Note: the PDK is modified. The flow below ran on ASAP7 with modified .lib files, in which the cells' delays, pin capacitances and power were randomly rescaled. The results are therefore not those of the original ASAP7. The other PDK files (.lef, .gds, wire RC) are unchanged.

===== src/rtl/seq_gen_pkg.sv =====
// Shared types and constants for the serial pattern transmitter.
package seq_gen_pkg;

    // Transmitter sequencing states
    typedef enum logic [1:0] {
        IDLE   = 2'd0,
        SEND   = 2'd1,
        GAP_ST = 2'd2,
        DONE   = 2'd3
    } state_t;

    // Pattern expected by the existing 0110 sequence detector
    localparam int unsigned    DEFAULT_PAT_W   = 4;
    localparam logic [3:0]     DEFAULT_PATTERN = 4'b0110;

    // Odd-parity bit: makes the total count of ones (data + parity) odd.
    // Zero-extension of narrower patterns does not change the result.
    function automatic logic odd_parity(input logic [63:0] value);
        return ~(^value);
    endfunction

endpackage


===== src/rtl/seq_generator.sv =====
// Serial pattern transmitter: sends PATTERN MSB-first, one bit per clock,
// repeated a latched number of times with GAP idle cycles between repetitions.
// Optional build macro PARITY_EN appends an odd-parity bit after each pattern.
module seq_generator
    import seq_gen_pkg::*;
#(
    parameter int unsigned       PAT_W   = DEFAULT_PAT_W,
    parameter logic [PAT_W-1:0]  PATTERN = PAT_W'(DEFAULT_PATTERN),
    parameter int unsigned       GAP     = 1,
    parameter int unsigned       CNT_W   = 4
) (
    input  logic             clk,
    input  logic             reset_n,
    input  logic             start,
    input  logic [CNT_W-1:0] reps,
    output logic             x,
    output logic             x_valid,
    output logic             busy,
    output logic             done
);

    localparam int unsigned IDX_W = (PAT_W > 1) ? $clog2(PAT_W) : 1;
    localparam int unsigned GAP_W = (GAP > 1) ? $clog2(GAP) : 1;
    localparam logic [IDX_W-1:0] IDX_MSB = IDX_W'(PAT_W - 1);

    state_t             r_state;
    logic [IDX_W-1:0]   r_bit_idx;
    logic [CNT_W-1:0]   r_rep_cnt;
    logic [GAP_W-1:0]   r_gap_cnt;
    logic               r_x;
    logic               r_x_valid;
    logic               r_busy;
    logic               r_done;
`ifdef PARITY_EN
    logic               r_par_phase;
`endif

    // Sequencer: state, counters and registered (Moore) outputs together
    always_ff @(posedge clk or negedge reset_n) begin
        if (!reset_n) begin
            r_state     <= IDLE;
            r_bit_idx   <= '0;
            r_rep_cnt   <= '0;
            r_gap_cnt   <= '0;
            r_x         <= 1'b0;
            r_x_valid   <= 1'b0;
            r_busy      <= 1'b0;
            r_done      <= 1'b0;
`ifdef PARITY_EN
            r_par_phase <= 1'b0;
`endif
        end else begin
            case (r_state)
                IDLE: begin
                    if (start) begin
                        r_state   <= SEND;
                        r_rep_cnt <= (reps == '0) ? CNT_W'(1) : reps;
                        r_bit_idx <= IDX_MSB;
                        r_x       <= PATTERN[PAT_W-1];
                        r_x_valid <= 1'b1;
                        r_busy    <= 1'b1;
                    end
                end

                SEND: begin
                    if (r_bit_idx != '0) begin
                        // Mid-pattern: advance to the next lower bit
                        r_bit_idx <= r_bit_idx - IDX_W'(1);
                        r_x       <= PATTERN[r_bit_idx - IDX_W'(1)];
                    end
`ifdef PARITY_EN
                    else if (!r_par_phase) begin
                        // LSB just went out: parity bit takes one more valid cycle
                        r_par_phase <= 1'b1;
                        r_x         <= odd_parity(64'(PATTERN));
                    end
`endif
                    else begin
`ifdef PARITY_EN
                        r_par_phase <= 1'b0;
`endif
                        if (r_rep_cnt > CNT_W'(1)) begin
                            // More repetitions pending: rewind to the MSB
                            r_rep_cnt <= r_rep_cnt - CNT_W'(1);
                            r_bit_idx <= IDX_MSB;
                            if (GAP > 0) begin
                                r_state   <= GAP_ST;
                                r_gap_cnt <= GAP_W'(GAP - 1);
                                r_x       <= 1'b0;
                                r_x_valid <= 1'b0;
                            end else begin
                                r_x       <= PATTERN[PAT_W-1];
                            end
                        end else begin
                            r_state   <= DONE;
                            r_x       <= 1'b0;
                            r_x_valid <= 1'b0;
                            r_busy    <= 1'b0;
                            r_done    <= 1'b1;
                        end
                    end
                end

                GAP_ST: begin
                    // Hold the line idle for GAP cycles, then resume with the MSB
                    if (r_gap_cnt == '0) begin
                        r_state   <= SEND;
                        r_x       <= PATTERN[PAT_W-1];
                        r_x_valid <= 1'b1;
                    end else begin
                        r_gap_cnt <= r_gap_cnt - GAP_W'(1);
                    end
                end

                DONE: begin
                    r_state <= IDLE;
                    r_done  <= 1'b0;
                end

                default: begin
                    r_state   <= IDLE;
                    r_x       <= 1'b0;
                    r_x_valid <= 1'b0;
                    r_busy    <= 1'b0;
                    r_done    <= 1'b0;
                end
            endcase
        end
    end

    // Output ports driven straight from their registers
    assign x       = r_x;
    assign x_valid = r_x_valid;
    assign busy    = r_busy;
    assign done    = r_done;

endmodule


===== config.mk =====
export PLATFORM = asap7
export DESIGN_NAME = seq_generator
export DESIGN_NICKNAME = d
export VERILOG_FILES = /design/src/rtl/seq_gen_pkg.sv /design/src/rtl/seq_generator.sv
export SDC_FILE = /design/constraint.sdc
export NUM_CORES = 1
export LEC_CHECK = 0
export BUFFER_PORTS_ARGS = -buffer_cell BUFx3_ASAP7_75t_R
export CAP_MARGIN = 10
export CORE_MARGIN = 0.75
export CORE_UTILIZATION = 50
export CORNER = WC
export CTS_BUF_LIST = BUFx4_ASAP7_75t_R BUFx8_ASAP7_75t_R BUFx16f_ASAP7_75t_R
export DETAILED_ROUTE_END_ITERATION = 10
export PLACE_DENSITY = 0.74
export SYNTH_ARGS = -nofsm -noshare
export SYNTH_HDL_FRONTEND = slang
export SYNTH_SLANG_ARGS = --single-unit
export WC_NLDM_LIB_FILES = /design/modified/asap7sc7p5t_AO_RVT_SS_nldm_211120.lib /design/modified/asap7sc7p5t_INVBUF_RVT_SS_nldm_220122.lib /design/modified/asap7sc7p5t_OA_RVT_SS_nldm_211120.lib /design/modified/asap7sc7p5t_SIMPLE_RVT_SS_nldm_211120.lib /design/modified/asap7sc7p5t_SEQ_RVT_SS_nldm_220123.lib

===== constraint.sdc =====
# times in ps, capacitances in fF
create_clock -name clk -period 220 [get_ports clk]
set_clock_uncertainty 5 [all_clocks]
set_input_delay 22 -clock clk [delete_from_list [all_inputs] [get_ports clk]]
set_output_delay 22 -clock clk [all_outputs]
set_load 2 [all_outputs]

===== asap7_excerpts/config.mk =====
# Excerpt of asap7/config.mk
# The design's config.mk overrides what is set with ?=.
export DONT_USE_CELLS          = *x1p*_ASAP7* *xp*_ASAP7*
export DONT_USE_CELLS          += SDF* ICG*
export IO_PLACER_H             ?= M4
export IO_PLACER_V             ?= M5
export MIN_ROUTING_LAYER       ?= M2
export MIN_CLK_ROUTING_LAYER   ?= M4
export MAX_ROUTING_LAYER       ?= M7

===== asap7_excerpts/tech.lef =====
# Excerpt of asap7/lef/asap7_tech_1x_201209.lef
LAYER M1
  TYPE ROUTING ;
  DIRECTION VERTICAL ;
  PITCH 0.036 ;
  WIDTH 0.018 ;
END M1
LAYER M2
  TYPE ROUTING ;
  DIRECTION HORIZONTAL ;
  WIDTH 0.018 ;
  PITCH 0.045 0.036 ;
END M2
LAYER M3
  TYPE ROUTING ;
  DIRECTION VERTICAL ;
  PITCH 0.036 ;
  WIDTH 0.018 ;
END M3
LAYER M4
  TYPE ROUTING ;
  DIRECTION HORIZONTAL ;
  PITCH 0.048 ;
  WIDTH 0.024 ;
END M4
LAYER M5
  TYPE ROUTING ;
  DIRECTION VERTICAL ;
  PITCH 0.048 ;
  WIDTH 0.024 ;
END M5
LAYER M6
  TYPE ROUTING ;
  DIRECTION HORIZONTAL ;
  PITCH 0.064 ;
  WIDTH 0.032 ;
END M6
LAYER M7
  TYPE ROUTING ;
  DIRECTION VERTICAL ;
  PITCH 0.064 ;
  WIDTH 0.032 ;
  TYPE ROUTING ;
  DIRECTION VERTICAL ;
END M7
# Excerpt of asap7/lef/asap7sc7p5t_28_R_1x_220121a.lef
SITE asap7sc7p5t
  CLASS CORE ;
  SIZE 0.054 BY 0.270 ;
END asap7sc7p5t

===== asap7_excerpts/setRC.tcl =====
# Excerpt of asap7/setRC.tcl
# kohm/um and fF/um, for estimates until the routed wires are extracted.
set_layer_rc -layer M2 -resistance 4.62311E-02 -capacitance 1.84542E-01
set_layer_rc -layer M3 -resistance 3.63251E-02 -capacitance 1.53955E-01
set_layer_rc -layer M4 -resistance 2.03083E-02 -capacitance 1.89434E-01
set_layer_rc -layer M5 -resistance 1.93005E-02 -capacitance 1.71593E-01
set_layer_rc -layer M6 -resistance 1.18619E-02 -capacitance 1.76146E-01
set_layer_rc -layer M7 -resistance 1.25311E-02 -capacitance 1.47030E-01
set_wire_rc -signal -resistance 3.23151E-02 -capacitance 1.73323E-01
set_wire_rc -clock -resistance 5.13971E-02 -capacitance 1.44549E-01

===== asap7_excerpts/modified/cells.lib =====
/* Modified .lib (not the original ASAP7 values) */
/* An excerpt, not the whole library; the values are the modified ones that the flow read. Cells:
   for some kinds of gate, the type with the most instances after synthesis of the first run. It
   also covers part of the worst setup path after synthesis of the first run. Delay tables are given
   for some arcs of that path, cut to the rows and columns near its slews and loads. The other
   tables are samples, cut to their first index points. Units and nominal conditions, the same in
   each file, are given once. Other cells, attributes and tables are omitted. */
/* /design/modified/asap7sc7p5t_AO_RVT_SS_nldm_211120.lib (modified) */
library (asap7sc7p5t_AO_RVT_SS_nldm_211120) {
  delay_model : table_lookup;
  capacitive_load_unit (1,ff);
  leakage_power_unit : "1pW";
  time_unit : "1ps";
  voltage_unit : "1V";
  input_threshold_pct_fall : 50;
  input_threshold_pct_rise : 50;
  nom_voltage : 0.63;
  output_threshold_pct_fall : 50;
  output_threshold_pct_rise : 50;
  slew_lower_threshold_pct_fall : 10;
  slew_lower_threshold_pct_rise : 10;
  slew_upper_threshold_pct_fall : 90;
  slew_upper_threshold_pct_rise : 90;
  lu_table_template (delay_template_7x7_x1) {
    variable_1 : input_net_transition;
    variable_2 : total_output_net_capacitance;
  }
  power_lut_template (power_template_7x7_x1) {
    variable_1 : input_transition_time;
    variable_2 : total_output_net_capacitance;
  }
  cell (AO21x1_ASAP7_75t_R) {
    area : 0.08748;
    leakage_power () {
      value : 1595.57;
    }
    pin (Y) {
      direction : output;
      function : "(A1 * A2) + (B)";
      internal_power () {
        related_pin : "B";
        when : "(!A1 * !A2)";
        rise_power (power_template_7x7_x1) {
          index_1 ("5, 10, 20");
          index_2 ("0.72, 1.44");
          values ( \
            "0.0751363, 0.0776012", \
            "0.0729599, 0.0755201", \
            "0.0689583, 0.0712235" \
          );
        }
      }
    }
    pin (A1) {
      direction : input;
      capacitance : 0.607117;
    }
    pin (A2) {
      direction : input;
      capacitance : 0.623337;
    }
    pin (B) {
      direction : input;
      capacitance : 0.624386;
    }
  }
  cell (AO21x2_ASAP7_75t_R) {
    area : 0.10206;
    pin (Y) {
      direction : output;
      function : "(A1 * A2) + (B)";
      timing () {
        related_pin : "A2";
        timing_sense : positive_unate;
        timing_type : combinational;
        cell_rise (delay_template_7x7_x1) {
          index_1 ("10, 20");
          index_2 ("1.44, 2.88");
          values ( \
            "22.5295, 26.7646", \
            "24.9073, 29.0861" \
          );
        }
      }
    }
    pin (A1) {
      direction : input;
      capacitance : 0.607645;
    }
    pin (A2) {
      direction : input;
      capacitance : 0.625029;
    }
    pin (B) {
      direction : input;
      capacitance : 0.62574;
    }
  }
}
/* /design/modified/asap7sc7p5t_INVBUF_RVT_SS_nldm_220122.lib (modified) */
library (asap7sc7p5t_INVBUF_RVT_SS_nldm_211120) {
  lu_table_template (delay_template_7x7_x1) {
    variable_1 : input_net_transition;
    variable_2 : total_output_net_capacitance;
  }
  power_lut_template (power_template_7x7_x1) {
    variable_1 : input_transition_time;
    variable_2 : total_output_net_capacitance;
  }
  cell (BUFx12f_ASAP7_75t_R) {
    area : 0.26244;
    leakage_power () {
      value : 11881.2;
    }
    pin (Y) {
      direction : output;
      function : "A";
      timing () {
        related_pin : "A";
        timing_sense : positive_unate;
        timing_type : combinational;
        cell_rise (delay_template_7x7_x1) {
          index_1 ("5, 10, 20");
          index_2 ("5.76, 11.52, 23.04");
          values ( \
            "14.4335, 17.1504, 21.9394", \
            "15.7464, 18.4641, 23.2503", \
            "18.2563, 20.9563, 25.7589" \
          );
        }
      }
    }
    pin (A) {
      direction : input;
      capacitance : 2.21931;
    }
  }
  cell (INVx1_ASAP7_75t_R) {
    area : 0.04374;
    leakage_power () {
      value : 968.806;
    }
    pin (Y) {
      direction : output;
      function : "!A";
      timing () {
        related_pin : "A";
        timing_sense : negative_unate;
        timing_type : combinational;
        cell_rise (delay_template_7x7_x1) {
          index_1 ("20, 40, 80");
          index_2 ("2.88, 5.76");
          values ( \
            "16.1236, 26.2369", \
            "20.2982, 30.4407", \
            "27.4582, 38.7962" \
          );
        }
      }
      internal_power () {
        related_pin : "A";
        rise_power (power_template_7x7_x1) {
          index_1 ("5, 10");
          index_2 ("0.72, 1.44, 2.88");
          values ( \
            "0.109301, 0.110989, 0.112188", \
            "0.106177, 0.108582, 0.109996" \
          );
        }
      }
    }
    pin (A) {
      direction : input;
      capacitance : 0.590341;
    }
  }
}
/* /design/modified/asap7sc7p5t_OA_RVT_SS_nldm_211120.lib (modified) */
library (asap7sc7p5t_OA_RVT_SS_nldm_211120) {
  lu_table_template (delay_template_7x7_x1) {
    variable_1 : input_net_transition;
    variable_2 : total_output_net_capacitance;
  }
  cell (OA21x2_ASAP7_75t_R) {
    area : 0.10206;
    leakage_power () {
      value : 3344.21;
    }
    pin (Y) {
      direction : output;
      function : "(A1 * B) + (A2 * B)";
    }
    pin (A1) {
      direction : input;
      capacitance : 0.589956;
    }
    pin (A2) {
      direction : input;
      capacitance : 0.624363;
    }
    pin (B) {
      direction : input;
      capacitance : 0.611349;
    }
  }
  cell (OA31x2_ASAP7_75t_R) {
    area : 0.2187;
    pin (Y) {
      direction : output;
      function : "(A1 * B1) + (A2 * B1) + (A3 * B1)";
      timing () {
        related_pin : "A2";
        timing_sense : positive_unate;
        timing_type : combinational;
        cell_rise (delay_template_7x7_x1) {
          index_1 ("20, 40");
          index_2 ("2.88, 5.76");
          values ( \
            "43.2452, 52.7587", \
            "49.4607, 58.8515" \
          );
        }
      }
    }
    pin (A1) {
      direction : input;
      capacitance : 0.944322;
    }
    pin (A2) {
      direction : input;
      capacitance : 0.94922;
    }
    pin (A3) {
      direction : input;
      capacitance : 1.1547;
    }
    pin (B1) {
      direction : input;
      capacitance : 0.536082;
    }
  }
}
/* /design/modified/asap7sc7p5t_SIMPLE_RVT_SS_nldm_211120.lib (modified) */
library (asap7sc7p5t_SIMPLE_RVT_SS_nldm_211120) {
  lu_table_template (delay_template_7x7_x1) {
    variable_1 : input_net_transition;
    variable_2 : total_output_net_capacitance;
  }
  cell (AND2x2_ASAP7_75t_R) {
    area : 0.08748;
    leakage_power () {
      value : 2461.72;
    }
    pin (Y) {
      direction : output;
      function : "(A * B)";
      timing () {
        related_pin : "A";
        timing_sense : positive_unate;
        timing_type : combinational;
        cell_rise (delay_template_7x7_x1) {
          index_1 ("5, 10");
          index_2 ("1.44, 2.88");
          values ( \
            "16.7156, 20.0673", \
            "17.558, 20.908" \
          );
        }
      }
    }
    pin (A) {
      direction : input;
      capacitance : 0.657819;
    }
    pin (B) {
      direction : input;
      capacitance : 0.72087;
    }
  }
  cell (NAND2x1_ASAP7_75t_R) {
    area : 0.08748;
    leakage_power () {
      value : 1254.48;
    }
    pin (Y) {
      direction : output;
      function : "(!A) + (!B)";
      timing () {
        related_pin : "A";
        timing_sense : negative_unate;
        timing_type : combinational;
        cell_rise (delay_template_7x7_x1) {
          index_1 ("5, 10");
          index_2 ("0.72, 1.44, 2.88");
          values ( \
            "9.20868, 12.1286, 17.8455", \
            "10.2202, 13.1652, 18.9058" \
          );
        }
      }
    }
    pin (A) {
      direction : input;
      capacitance : 0.934148;
    }
    pin (B) {
      direction : input;
      capacitance : 0.933688;
    }
  }
  cell (OR2x2_ASAP7_75t_R) {
    area : 0.08748;
    pin (Y) {
      direction : output;
      function : "(A) + (B)";
      timing () {
        related_pin : "A";
        timing_sense : positive_unate;
        timing_type : combinational;
        cell_rise (delay_template_7x7_x1) {
          index_1 ("10, 20, 40, 80");
          index_2 ("1.44, 2.88");
          values ( \
            "25.292, 30.0857", \
            "28.5185, 33.2999", \
            "34.9278, 39.6791", \
            "44.9704, 49.8291" \
          );
        }
      }
    }
    pin (A) {
      direction : input;
      capacitance : 0.468304;
    }
    pin (B) {
      direction : input;
      capacitance : 0.481953;
    }
  }
  cell (OR3x1_ASAP7_75t_R) {
    area : 0.08748;
    leakage_power () {
      value : 1490.16;
    }
    pin (Y) {
      direction : output;
      function : "(A) + (B) + (C)";
    }
    pin (A) {
      direction : input;
      capacitance : 0.543687;
    }
    pin (B) {
      direction : input;
      capacitance : 0.505794;
    }
    pin (C) {
      direction : input;
      capacitance : 0.50631;
    }
  }
  cell (TIEHIx1_ASAP7_75t_R) {
    area : 0.04374;
    leakage_power () {
      value : 1.80563;
    }
    pin (H) {
      direction : output;
      function : "1";
    }
  }
}
/* /design/modified/asap7sc7p5t_SEQ_RVT_SS_nldm_220123.lib (modified) */
library (asap7sc7p5t_SEQ_RVT_SS_nldm_220123) {
  lu_table_template (delay_template_7x7) {
    variable_1 : input_net_transition;
    variable_2 : total_output_net_capacitance;
  }
  power_lut_template (passive_power_template_7x1) {
    variable_1 : input_transition_time;
  }
  cell (DFFASRHQNx1_ASAP7_75t_R) {
    area : 0.37908;
    leakage_power () {
      value : 4244.65;
    }
    pin (QN) {
      direction : output;
      function : "IQN";
      timing () {
        related_pin : "CLK";
        timing_sense : non_unate;
        timing_type : rising_edge;
        cell_fall (delay_template_7x7) {
          index_1 ("5, 10, 20");
          index_2 ("2.88, 5.76");
          values ( \
            "50.9081, 60.9776", \
            "51.8175, 61.8801", \
            "53.6222, 63.6892" \
          );
        }
      }
    }
    pin (CLK) {
      direction : input;
      capacitance : 0.433982;
      internal_power () {
        when : "(!D * !RESETN * !SETN * !QN)";
        rise_power (passive_power_template_7x1) {
          index_1 ("5, 10, 20");
          values ( \
            "0.225004, 0.223338, 0.220698" \
          );
        }
      }
    }
    pin (D) {
      direction : input;
      capacitance : 0.527811;
    }
    pin (RESETN) {
      direction : input;
      capacitance : 0.704025;
    }
    pin (SETN) {
      direction : input;
      capacitance : 1.02641;
    }
    ff (IQN,IQNN) {
      clear : "!SETN";
      clocked_on : "CLK";
      next_state : "!D";
      preset : "!RESETN";
    }
  }
}

# results with the modified .lib
## After elaboration in Yosys (flattened, before gate mapping)

Index checks and enable logic that the tools add are counted.

| word-level totals | value |
|---|---|
| input bits | 7 |
| word-level logic and storage cells | 71 |
| bits in registers | 13 |

| cells by class | value |
|---|---|
| eq/ne operators | 9 |
| magnitude comparators | 2 |
| reductions and logical operators | 15 |
| add/sub/neg operators | 3 |
| mux-type cells | 34 |

Operators with widths:

| operator | count |
|---|---|
| $mux W4 | 4 |
| $mux W1 | 15 |
| $reduce_and A3 Y1 | 5 |
| $mux W2 | 6 |
| $reduce_and A4 Y1 | 3 |
| $ne A2 B2 Y1 const B | 5 |
| $pmux W2 S4 | 1 |
| $pmux W4 S2 | 1 |
| $reduce_bool A2 Y1 | 4 |
| $pmux W1 S2 | 3 |
| $pmux W1 S3 | 2 |
| $eq A2 B2 Y1 const B | 2 |
| $gt A4 B1 Y1 const B | 1 |
| $logic_not A4 Y1 | 1 |
| $pmux W2 S2 | 1 |
| $sub A4 B1 Y4 const B | 1 |
| $lt A2 B3 Y1 const B | 1 |
| $ne A3 B3 Y1 const B | 1 |
| $reduce_bool A3 Y1 | 1 |
| $bmux W1 S2 | 1 |
| $eq A2 B1 Y1 const B | 1 |
| $logic_not A2 Y1 | 1 |
| $sub A2 B1 Y2 const B | 1 |
| $sub A1 B1 Y1 const B | 1 |

## Depth between registers and ports, before layout

Gate-level depths: netlist of the first run.

| logic depth | value |
|---|---|
| depth in word-level cells | 5 |
| depth in mapped cells | 5 |
| gate-level depth less buffers | 4 |

## Worst setup path after synthesis of the first run

OpenSTA, ideal clock, no wires.

| path | value |
|---|---|
| kind | reg-to-reg |
| start | register r_state[1] |
| end | register r_busy (netlist: busy) |
| clock period less this slack | 200.3 ps |
| stages on the path, launching flop included | 5 |
| path buffers | 0 |
| library setup time | 16.1 ps |
| arrival | 179.2 ps |
| required time | 198.9 ps |
| path slack | 19.7 ps |
| cell sequence | DFFASRHQNx1 > INVx1 > OA31x2 > OR2x2 > AO21x2 |

| on the way | value |
|---|---|
| word-level cells in the longest chain between the ends | 3 |
| elaborated cells between the ends (all ways) | 8 |
| classes of those cells | eq/ne (4); mux (1); reduce/logical (3) |

Ends and longest elaborated chain:

| item | line | text |
|---|---|---|
| from (decl) | seq_generator.sv:26 | `state_t r_state;` |
| from (signal assigned) | seq_generator.sv:41 | `r_state <= IDLE;` |
| from (signal assigned) | seq_generator.sv:56 | `r_state <= SEND;` |
| from (signal assigned) | seq_generator.sv:87 | `r_state <= GAP_ST;` |
| $eq A2 B1 Y1 or $logic_not A2 Y1 (tied branches) | seq_generator.sv:53 | `case (r_state)` |
| $ne A2 B2 Y1 (no line) or $reduce_bool A2 Y1 (tied branches) | -- |  |
| $reduce_and A4 Y1 (no line) | -- |  |
| to (signal assigned) | seq_generator.sv:47 | `r_busy <= 1'b0;` |
| to (signal assigned) | seq_generator.sv:61 | `r_busy <= 1'b1;` |
| to (signal assigned) | seq_generator.sv:98 | `r_busy <= 1'b0;` |
| to (decl) | seq_generator.sv:32 | `logic r_busy;` |

Several ways; a longest one is shown, not always the timed one.
A chain may end at the register's enable or synchronous reset.

## Worst setup path in the final report of the first run

| path | value |
|---|---|
| start | register r_state[1] |
| end | register r_rep_cnt[1] |

| on the way | value |
|---|---|
| word-level cells in the longest chain between the ends | 3 |
| elaborated cells between the ends (all ways) | 8 |
| classes of those cells | eq/ne (4); mux (1); reduce/logical (3) |

Ends and longest elaborated chain:

| item | line | text |
|---|---|---|
| $eq A2 B1 Y1 or $logic_not A2 Y1 (tied branches) | seq_generator.sv:53 |  |
| $ne A2 B2 Y1 (no line) or $reduce_bool A2 Y1 (tied branches) | -- |  |
| $reduce_and A4 Y1 (no line) | -- |  |
| to (signal assigned) | seq_generator.sv:57 | `r_rep_cnt <= (reps == '0) ? CNT_W'(1) : reps;` |
| to (signal assigned) | seq_generator.sv:84 | `r_rep_cnt <= r_rep_cnt - CNT_W'(1);` |
| to (decl) | seq_generator.sv:28 | `logic [CNT_W-1:0] r_rep_cnt;` |

Several ways; a longest one is shown, not always the timed one.

## Cells and area after synthesis of the first run, for the excerpt's cell types

Cells by type:

| cell type | count | area (sq um) |
|---|---|---|
| DFFASRHQNx1 | 12 | 4.549 |
| INVx1 | 12 | 0.525 |
| AO21x1 | 8 | 0.700 |
| OA21x2 | 5 | 0.510 |
| NAND2x1 | 5 | 0.437 |
| AND2x2 | 3 | 0.262 |
| OR3x1 | 2 | 0.175 |
| BUFx12f | 1 | 0.262 |
| OA31x2 | 1 | 0.219 |
| AO21x2 | 1 | 0.102 |
| OR2x2 | 1 | 0.087 |
| TIEHIx1 | 1 | 0.044 |
| other types (15) | 23 | 2.945 |
| total | 75 | 10.818 |

## Slew, load and delay along the worst setup path after synthesis of the first run

OpenSTA, ideal clock, no wires.

| start of the path | value |
|---|---|
| kind | reg-to-reg |
| launch clock arrival | 0.0 ps |

Arcs:

| cell type | arc | transitions | slew at the input (ps) | load capacitance (fF) | arc delay (ps) | output arrival (ps) |
|---|---|---|---|---|---|---|
| DFFASRHQNx1 | CLK -> QN | rise -> fall | 0.0 | 3.95 | 53.7 | 53.7 |
| INVx1 | A -> Y | fall -> rise | 34.3 | 4.55 | 25.0 | 78.7 |
| OA31x2 | A2 -> Y | rise -> rise | 38.6 | 3.45 | 50.9 | 129.6 |
| OR2x2 | A -> Y | rise -> rise | 31.5 | 0.63 | 29.5 | 159.1 |
| AO21x2 | A2 -> Y | rise -> rise | 10.9 | 0.53 | 20.1 | 179.2 |

| at the end point | value |
|---|---|
| arrival | 179.2 ps |
| required time | 198.9 ps |
| path slack | 19.7 ps |

# results with the modified .lib
==> results.json, run 1 <==
{
  "outcome": "completed",
  "diodes": 0,
  "m2_length_microns": 74,
  "r2r-start": "r_state[1]",
  "place.detailed.hpwl_microns": 139,
  "num_io_pins": 11,
  "power_density_nw_per_um2": 25400,
  "via_per_inst": 6.01,
  "dieArea_sq_um": 37.8,
  "tightest_slew_ps": 62.9,
  "end_kind": "register",
  "io_buffers": 10,
  "grt_max_degree": 13,
  "max_cap_viol_count": 0,
  "maxSlewViolCount": 0,
  "clockBufferDepth": 2,
  "ys_async_sr_fraction": 1.00,
  "cts.clk_slew.worst_paths_ps": 17,
  "rrSetupSlack_ps": 14,
  "setup_viol": 0,
  "clk_latency_ps": 46,
  "drc": 0,
  "synth_ff_type": "DFFASRHQNx1",
  "nNetsFinal": 113,
  "hold_ws_ps": 7.87,
  "crit_fanout": 8,
  "start_kind": "register",
  "clockRootBuffer": "BUFx4",
  "fill_cells": 134,
  "max_slew_margin": 0.804,
  "tritoncts": "built",
  "min_period_ps": 206,
  "numCtsBuffers": 3,
  "yosysWarnings": 1,
  "ir_worst_vdd_uv": 7790,
  "h-tree-depth": 1,
  "die_x_microns": 6.15,
  "synth_area_sq_um": 10.8,
  "clock-sinks": 12,
  "ant_nets": 0,
  "first_pass_iters": 2,
  "synth.largest_area_cell": "DFFASRHQNx1",
  "setup_tns_ps": 0,
  "wl_m3_microns": 93,
  "leakagePower_nw": 130,
  "overflow": 0,
  "multi_input_area_sq_um": 5.22,
  "initial_core_util": 0.508,
  "post_drt_wl_per_cell_microns": 1.41,
  "grt_pass1_vias": 752,
  "core-area_sq_um": 21.3,
  "yosys-top-cells-area": "DFFASRHQNx1 42%, AO21x1 6.5%, INVx1 4.9%",
  "holdCritStartpoint": "reps[0]",
  "grt_pass1_wl_microns": 311,
  "avgSynthCellArea_sq_um": 0.144,
  "area.growth.synth_to_final_pct": 26.0,
  "drive_gt1_frac": 0.365,
  "crit_arrival_ps": 232,
  "fmax_ghz": 4.86,
  "min_path_type": "input port to register",
  "drt_iter0_drc": 8,
  "path_class": "register to register",
  "final-hold-violation-count": 0,
  "syn_inst": 75,
  "netlist.area_leader.share": 0.420,
  "yosysSeqAreaShare": 0.420,
  "wl_m4_microns": 18,
  "drt-total-wl_microns": 194,
  "regArea_sq_um": 4.55,
  "startpoint": "r_state[1]",
  "ys_types": 27,
  "final_cell_mix": "12 x INVx1, 12 x DFFASRHQNx1, 12 x TIEHIx1",
  "required_ps": 246,
  "grtUsageTotal": 0.0697,
  "yosys_register_bits": 12,
  "min_period_over_period": 0.936,
  "grt_setup_unrepaired": "false",
  "gp_congestion": 0.486,
  "num_rows": 17,
  "die_h_microns": 6.15,
  "vias": 830
}
[path summary, 6_finish.rpt]
check,to,cells after the start
min in group asynchronous,r_bit_idx[0],3
worst max-delay path,r_rep_cnt[1],4
worst min register to register,done,1
worst max register to register,r_rep_cnt[1],4
worst min-delay path,r_rep_cnt[0],5
max in group asynchronous,r_rep_cnt[1],3
[report_power, final]
part | switching [W] | leakage (nW) | internal (W)
clock network | 0.0000159 | 5.20 | 0.0000156
logic | 0.000104 | 94.1 | 0.0000869
registers | 0.0000307 | 30.3 | 0.0000931
total | 0.000151 | 130 | 0.000196
[layout make-up]
cell class | count | share of cell area
Multi-Input combinational cell | 46 | 0.383
Sequential cell | 12 | 0.334
Timing Repair Buffer | 18 | 0.107
Tap cell | 34 | 0.0727
Inverter | 13 | 0.0428
Tie cell | 12 | 0.0385
Clock buffer | 3 | 0.0225
[kinds of logic after synthesis]
family | after synthesis | synth area share
AOI/OAI and AO/OA | 27 | 0.295
DFF | 12 | 0.420
other | 1 | 0.00404
buffers and inverters | 16 | 0.0984
and+or+nand+nor | 19 | 0.182
[cells in the mapped netlist, types with 2 or more instances]
| cell type | n |
|---|---|
| OA21x2 | 5 |
| OR3x1 | 2 |
| NAND3x1 | 2 |
| AO22x1 | 2 |
| AND3x1 | 3 |
| AO32x1 | 3 |
| DFFASRHQNx1 | 12 |
| OAI21x1 | 2 |
| INVx1 | 12 |
| NAND2x1 | 5 |
| AO21x1 | 8 |
| AOI22x1 | 2 |
| AND2x2 | 3 |
[state kept, by name, indices dropped and copies added, names as in the netlist]
signal / count
r_rep_cnt: 4
x: 1
done: 1
r_state: 2
x_valid: 1
busy: 1
r_bit_idx: 2
[repair_timing]
action / 4_1_cts / 5_1_grt
setup buffers: 0 / 2
resized for setup: 0 / 1
endpoints found under the setup margin: 0 / 2
hold buffers: 3 / 0
endpoints found under the hold margin: 13 / 0
[routing by layer]
metal	part of all wire	GRT usage
M5	0.041	0.0384
M2	0.38	0.158
M3	0.48	0.130
M4	0.093	0.0179
M7	0	0
M6	0	0
[per-stage QoR]
step,std cells,total power [W],util,instance area (sq um),setup slack (ps)
6_report,138,0.000347,0.640,13.6,14.1
5_1_grt,138,0.000360,0.640,13.6,9.02
4_1_cts,136,0.000340,0.630,13.4,6.08
3_5_place_dp,130,0.000307,0.605,12.9,7.70
3_3_place_gp,130,0.000306,0.605,12.9,8.63
2_1_floorplan,86,0.000284,-,11.3,19.7
[critical path: stages, from the launching register on]
cell	delay, ps
DFFASRHQNx1	57
BUFx2	43
AND3x1	34
AO32x1	27
AO22x1	24
No activity file was read; power rests on OpenSTA's default activity.
==> run 2: changes to the inputs <==
==> constraint.sdc (replaced) <==
# times in ps, capacitances in fF
create_clock -name clk -period 220 [get_ports clk]
set_clock_uncertainty 5 [all_clocks]
set_input_delay 11 -clock clk [delete_from_list [all_inputs] [get_ports clk]]
set_output_delay 11 -clock clk [all_outputs]
set_load 2 [all_outputs]
# results with the modified .lib
==> results.json, run 2 (same netlist as run 1, synthesis figures left out) <==
{
  "outcome": "completed",
  "rrSetupSlack_ps": 14,
  "grt_pass1_wl_microns": 315,
  "setup_viol": 0,
  "crit_arrival_ps": 232,
  "grtUsageTotal": 0.0705,
  "path_class": "register to register",
  "max_cap_viol_count": 0,
  "vias": 845,
  "largest_register_ffs": 4,
  "clockRootBuffer": "BUFx4",
  "max_slew_margin": 0.804,
  "min_period_ps": 206,
  "post_drt_wl_per_cell_microns": 1.42,
  "min_path_type": "input port to async pin",
  "overflow": 0,
  "drc": 0,
  "numCtsBuffers": 3,
  "fmax_ghz": 4.86,
  "worstSetupEndpoint": "r_rep_cnt[1]",
  "maxSlewViolCount": 0,
  "slowest_stage": "DFFASRHQNx1",
  "final-hold-violation-count": 0,
  "first_pass_iters": 2,
  "die_h_microns": 6.15,
  "drive_gt1_frac": 0.371,
  "wl_m4_microns": 20,
  "clockBufferDepth": 2,
  "area.growth.synth_to_final_pct": 26.7,
  "min_period_over_period": 0.935,
  "reg2reg_depth": 4,
  "h-tree-depth": 1,
  "dieArea_sq_um": 37.8,
  "num_rows": 17,
  "grt_setup_unrepaired": "false",
  "core-area_sq_um": 21.3,
  "fill_cells": 130,
  "startpoint": "r_state[1]",
  "drt-total-wl_microns": 197,
  "instances_no_fill": 139,
  "num_io_pins": 11,
  "tritoncts": "built",
  "slowest_delay_ps": 57,
  "r2r-start": "r_state[1]",
  "nNetsFinal": 114,
  "clk_latency_ps": 46,
  "cts.clk_slew.worst_paths_ps": 17,
  "power_density_nw_per_um2": 25300,
  "tightest_slew_ps": 62.8,
  "crit_fanout": 8,
  "diodes": 0,
  "regMostFlops": "r_rep_cnt",
  "grt_max_degree": 13,
  "m2_length_microns": 72,
  "wl_m3_microns": 93,
  "cp.depth": 4,
  "leakagePower_nw": 131,
  "hold_ws_ps": 1.85,
  "initial_core_util": 0.508,
  "ir_worst_vdd_uv": 7780,
  "dp.cells": 130,
  "ant_nets": 0,
  "via_per_inst": 6.08,
  "start_kind": "register",
  "reg2reg_to": "r_rep_cnt[1]",
  "gp_congestion": 0.486,
  "place.detailed.hpwl_microns": 139,
  "required_ps": 246,
  "path_buf_inv": 1,
  "io_buffers": 10,
  "largestRegisters": "r_rep_cnt (4), r_bit_idx (2), r_state (2)",
  "drt_iter0_drc": 8,
  "die_x_microns": 6.15,
  "clock-sinks": 12,
  "end_kind": "register",
  "final_cell_mix": "12 x INVx1, 12 x DFFASRHQNx1, 12 x TIEHIx1",
  "grt_pass1_vias": 766,
  "setup_tns_ps": 0,
  "critical_path.top_delay_family": "flip-flops",
  "worstPathCellList": "BUFx2 > AND3x1 > AO32x1 > AO22x1"
}
-- run 2: cell count changes in the layout (fill, tap and decap cells not counted), sizes merged --
cell / before / now
BUF: 21 / 22
-- run 2: metrics by stage --
stage          area, sq um  power, W  worst slack (ps)   util
3_3_place_gp          12.9  0.000306              8.63  0.605
4_1_cts               13.5  0.000340              6.08  0.633
2_1_floorplan         11.3  0.000284              19.7      -
3_5_place_dp          12.9  0.000307              7.70  0.605
6_report              13.7  0.000347              14.4  0.643
5_1_grt               13.7  0.000360              9.02  0.643
-- run 2: worst register-to-register path: stages (launching register included) --
cell	delay, ps
DFFASRHQNx1	57
BUFx2	43
AND3x1	34
AO32x1	27
AO22x1	24
-- run 2: layer usage --
layer  track usage  vias up  part of all wire
M3           0.132       73              0.47
M1               -      309                 -
M5          0.0409        0             0.056
M7               0        -                 0
M2           0.159      447              0.37
M6               0        0                 0
M4          0.0167       16              0.10
-- run 2: area by class of cell --
| cell class | instances | area (sq um) | share of cell area |
|---|---|---|---|
| timing repair buffer | 19 | 1.53 | 0.112 |
| inverter | 13 | 0.583 | 0.0426 |
| sequential | 12 | 4.55 | 0.332 |
| clock buffer | 3 | 0.306 | 0.0223 |
| tie | 12 | 0.525 | 0.0383 |
| multi-input combinational | 46 | 5.22 | 0.381 |
| tap | 34 | 0.991 | 0.0723 |
-- run 2: power breakdown --
| group | switching [W] | internal [W] | total [W] |
|---|---|---|---|
| clock network | 0.0000160 | 0.0000156 | 0.0000316 |
| registers | 0.0000308 | 0.0000931 | 0.000124 |
| logic | 0.000104 | 0.0000871 | 0.000191 |
-- run 2: worst min path at each step --
stage	from	endpoint	slack, ps	depth (start not counted)
3_5_place_dp	reset_n	r_state[1]	16	1
5_1_grt	reset_n	r_bit_idx[0]	3	3
6_report	reset_n	r_bit_idx[0]	2	3
4_1_cts	start	x	2	3
2_1_floorplan	reset_n	busy	-8	0
3_3_place_gp	reset_n	r_state[1]	16	1
-- run 2: repair_timing --
action / in CTS / in global routing
setup endpoints to repair: 0 / 2
gates resized for setup: 0 / 1
endpoints found under the hold margin: 14 / 0
hold buffers: 4 / 0
setup buffers: 0 / 2
==> run 3: changes to the inputs <==
Settings changed: ABC_AREA set to 1.
# results with the modified .lib
==> results.json, run 3 <==
{
  "outcome": "completed",
  "final-hold-violation-count": 0,
  "crit_arrival_ps": 236,
  "vias": 776,
  "worstSetupEndpoint": "r_rep_cnt[0]",
  "area.growth.synth_to_final_pct": 24.8,
  "drive_gt1_frac": 0.303,
  "yosysMostFrequentCell": "NAND2x1",
  "p_total_w": 0.000420,
  "path_class": "register to register",
  "nNetsFinal": 128,
  "power_density_nw_per_um2": 28300,
  "ys_async_sr_fraction": 1.00,
  "start_kind": "register",
  "startpoint": "r_state[0]",
  "clockRootBuffer": "BUFx4",
  "ant_nets": 0,
  "critical_path.top_delay_family": "simple AND/OR/NAND/NOR gates",
  "synth_ff_type": "DFFASRHQNx1",
  "r2r-start": "r_state[0]",
  "ir_worst_vdd_uv": 10800,
  "num_io_pins": 11,
  "place.detailed.hpwl_microns": 145,
  "end_kind": "register",
  "overflow": 0,
  "tritoncts": "built",
  "worstPathCellList": "INVx3 > NAND2x2 > INVx5 > NAND2x2 > NAND2x2 > INVx3 > AND2x4 > NAND2x1 > NAND2x2",
  "grt_pass1_wl_microns": 324,
  "seqPwrFrac": 0.282,
  "fmax_ghz": 4.75,
  "clk_latency_ps": 46,
  "ys_top_cells_by_count": "25 x NAND2x1, 13 x INVx1, 12 x DFFASRHQNx1, 8 x AO21x1, 8 x NAND2x2",
  "max_cap_viol_count": 0,
  "reg2reg_depth": 9,
  "post_synth_fa_ha_maj_area_fraction": 0,
  "num_rows": 17,
  "p_int_w": 0.000210,
  "ys_types": 20,
  "path_common_cell": "NAND2x2",
  "io_buffers": 10,
  "dp.cells": 147,
  "combPwrFrac": 0.646,
  "drt_iter0_drc": 3,
  "die_h_microns": 6.37,
  "fill_cells": 133,
  "cp.depth": 9,
  "yosysSeqAreaShare": 0.383,
  "drt-total-wl_microns": 172,
  "power_switching_w": 0.000209,
  "synth_area_sq_um": 11.9,
  "synth_comb_area_leader": "simple AND/OR/NAND/NOR gates",
  "maxSlewViolCount": 0,
  "grt_pass1_vias": 814,
  "grt_setup_unrepaired": "false",
  "largest_register_ffs": 4,
  "netlist.area_leader.share": 0.383,
  "avgSynthCellArea_sq_um": 0.131,
  "synth_simple_gate_area_frac": 0.391,
  "clockBufferDepth": 2,
  "grtUsageTotal": 0.0627,
  "min_path_type": "input port to register",
  "grt_max_degree": 13,
  "die_x_microns": 6.37,
  "gp_congestion": 0.476,
  "instances_no_fill": 153,
  "post_drt_wl_per_cell_microns": 1.12,
  "syn_inst": 91,
  "slowest_stage": "DFFASRHQNx1",
  "reg2reg_to": "r_rep_cnt[0]",
  "largestRegisters": "r_rep_cnt (4), r_bit_idx (2), r_state (2)",
  "tightest_slew_ps": 64.8,
  "slowest_delay_ps": 61,
  "first_pass_iters": 3,
  "yosysWarnings": 1,
  "synth.largest_area_cell": "DFFASRHQNx1",
  "power_switching_share": 0.499,
  "yosys-top-cells-area": "DFFASRHQNx1 38%, NAND2x1 18%, NAND2x2 9.8%",
  "path_buf_inv": 3,
  "final_cell_mix": "25 x NAND2x1, 13 x INVx1, 12 x DFFASRHQNx1, 12 x TIEHIx1, 10 x BUFx3",
  "setup_tns_ps": 0,
  "crit_fanout": 8,
  "setup_viol": 0,
  "synth_xor_area_frac": 0,
  "cts_setup_buffers": 0,
  "min_period_over_period": 0.956,
  "clock-sinks": 12,
  "final_common_cell": "NAND2x1",
  "core-area_sq_um": 22.3,
  "numCtsBuffers": 3,
  "power.clock.fraction": 0.072,
  "yosys_register_bits": 12,
  "required_ps": 245,
  "via_per_inst": 5.07,
  "initial_core_util": 0.533,
  "drc": 0,
  "fin_util": 0.665,
  "synth_compound_area_frac": 0.141,
  "diodes": 0,
  "cts.clk_slew.worst_paths_ps": 16,
  "max_slew_margin": 0.798,
  "min_period_ps": 210,
  "rrSetupSlack_ps": 10,
  "h-tree-depth": 1,
  "regMostFlops": "r_rep_cnt",
  "dieArea_sq_um": 40.6,
  "leakagePower_nw": 138
}
[run 3: cell count changes in the layout (fill, tap and decap cells not counted), sizes merged, moves of 2 or more]
cell   before  now
NAND2       5   33
INV        13   16
AOI21       0    2
AOI22       2    0
OA21        5    0
BUF        22   19
NOR2        0    3
AND3        4    0
AO32        3    0
[run 3: worst min-delay path by stage]
stage	start	endpoint	slack (ps)	depth (start not counted)
after global routing	reps[2]	r_rep_cnt[2]	0.9	5
after global placement	reset_n	busy	15	1
after floorplan	reset_n	busy	-8	0
final	reps[2]	r_rep_cnt[2]	1	5
after CTS	reps[2]	r_rep_cnt[2]	0.6	5
after detailed placement	reset_n	busy	15	1
[run 3: worst min-delay path: stages]
cell and delay, ps:
BUFx3 16, NAND2x1 11, NAND2x1 7, NAND2x1 10, NAND2x2 7
[run 3: layer usage]
metal	vias up	GRT usage	wire length [microns]
M7	-	0	0
M6	0	0	0
M5	0	0.0224	5
M4	13	0.0216	16
M3	42	0.131	90
M2	400	0.131	59
M1	321	-	-
[run 3: metrics by stage]
step | cell area, sq um | hold slack, ps | setup WS [ps]
floorplan | 12.4 | -7.84 | 15.6
global placement | 14.3 | 14.9 | 17.1
detailed placement | 14.3 | 15.1 | 11.7
CTS | 14.8 | 0.596 | 10.0
global route | 14.8 | 0.923 | 1.85
finish | 14.8 | 1.22 | 9.59
[run 3: power groups by stage]
stage / clock (W) / combinational, W / sequential (W)
4_1_cts: 0.0000309 / 0.000274 / 0.000119
3_5_place_dp: 0 / 0.000272 / 0.000120
6_report: 0.0000301 / 0.000271 / 0.000118
3_3_place_gp: 0 / 0.000270 / 0.000119
5_1_grt: 0.0000336 / 0.000289 / 0.000121
2_1_floorplan: 0 / 0.000240 / 0.000114
[run 3: layout make-up]
type | instances | area (sq um) | area share
tie cells | 12 | 0.525 | 0.0354
multi-input cells | 60 | 6.33 | 0.427
repair buffers | 16 | 1.31 | 0.0885
clock buffers | 3 | 0.306 | 0.0206
flip-flops and latches | 12 | 4.55 | 0.307
well taps | 34 | 0.991 | 0.0669
inverters | 16 | 0.816 | 0.0551
[run 3: timing repair]
item                      4_1_cts  5_1_grt
hold endpoints to repair       13        0
resized for setup               0        0
hold buffers                    3        0
[run 3: cells by family after synthesis]
family / Yosys count
and+or+nand+nor: 44
other: 1
buffers and inverters: 18
DFF: 12
AOI/OAI and AO/OA: 16
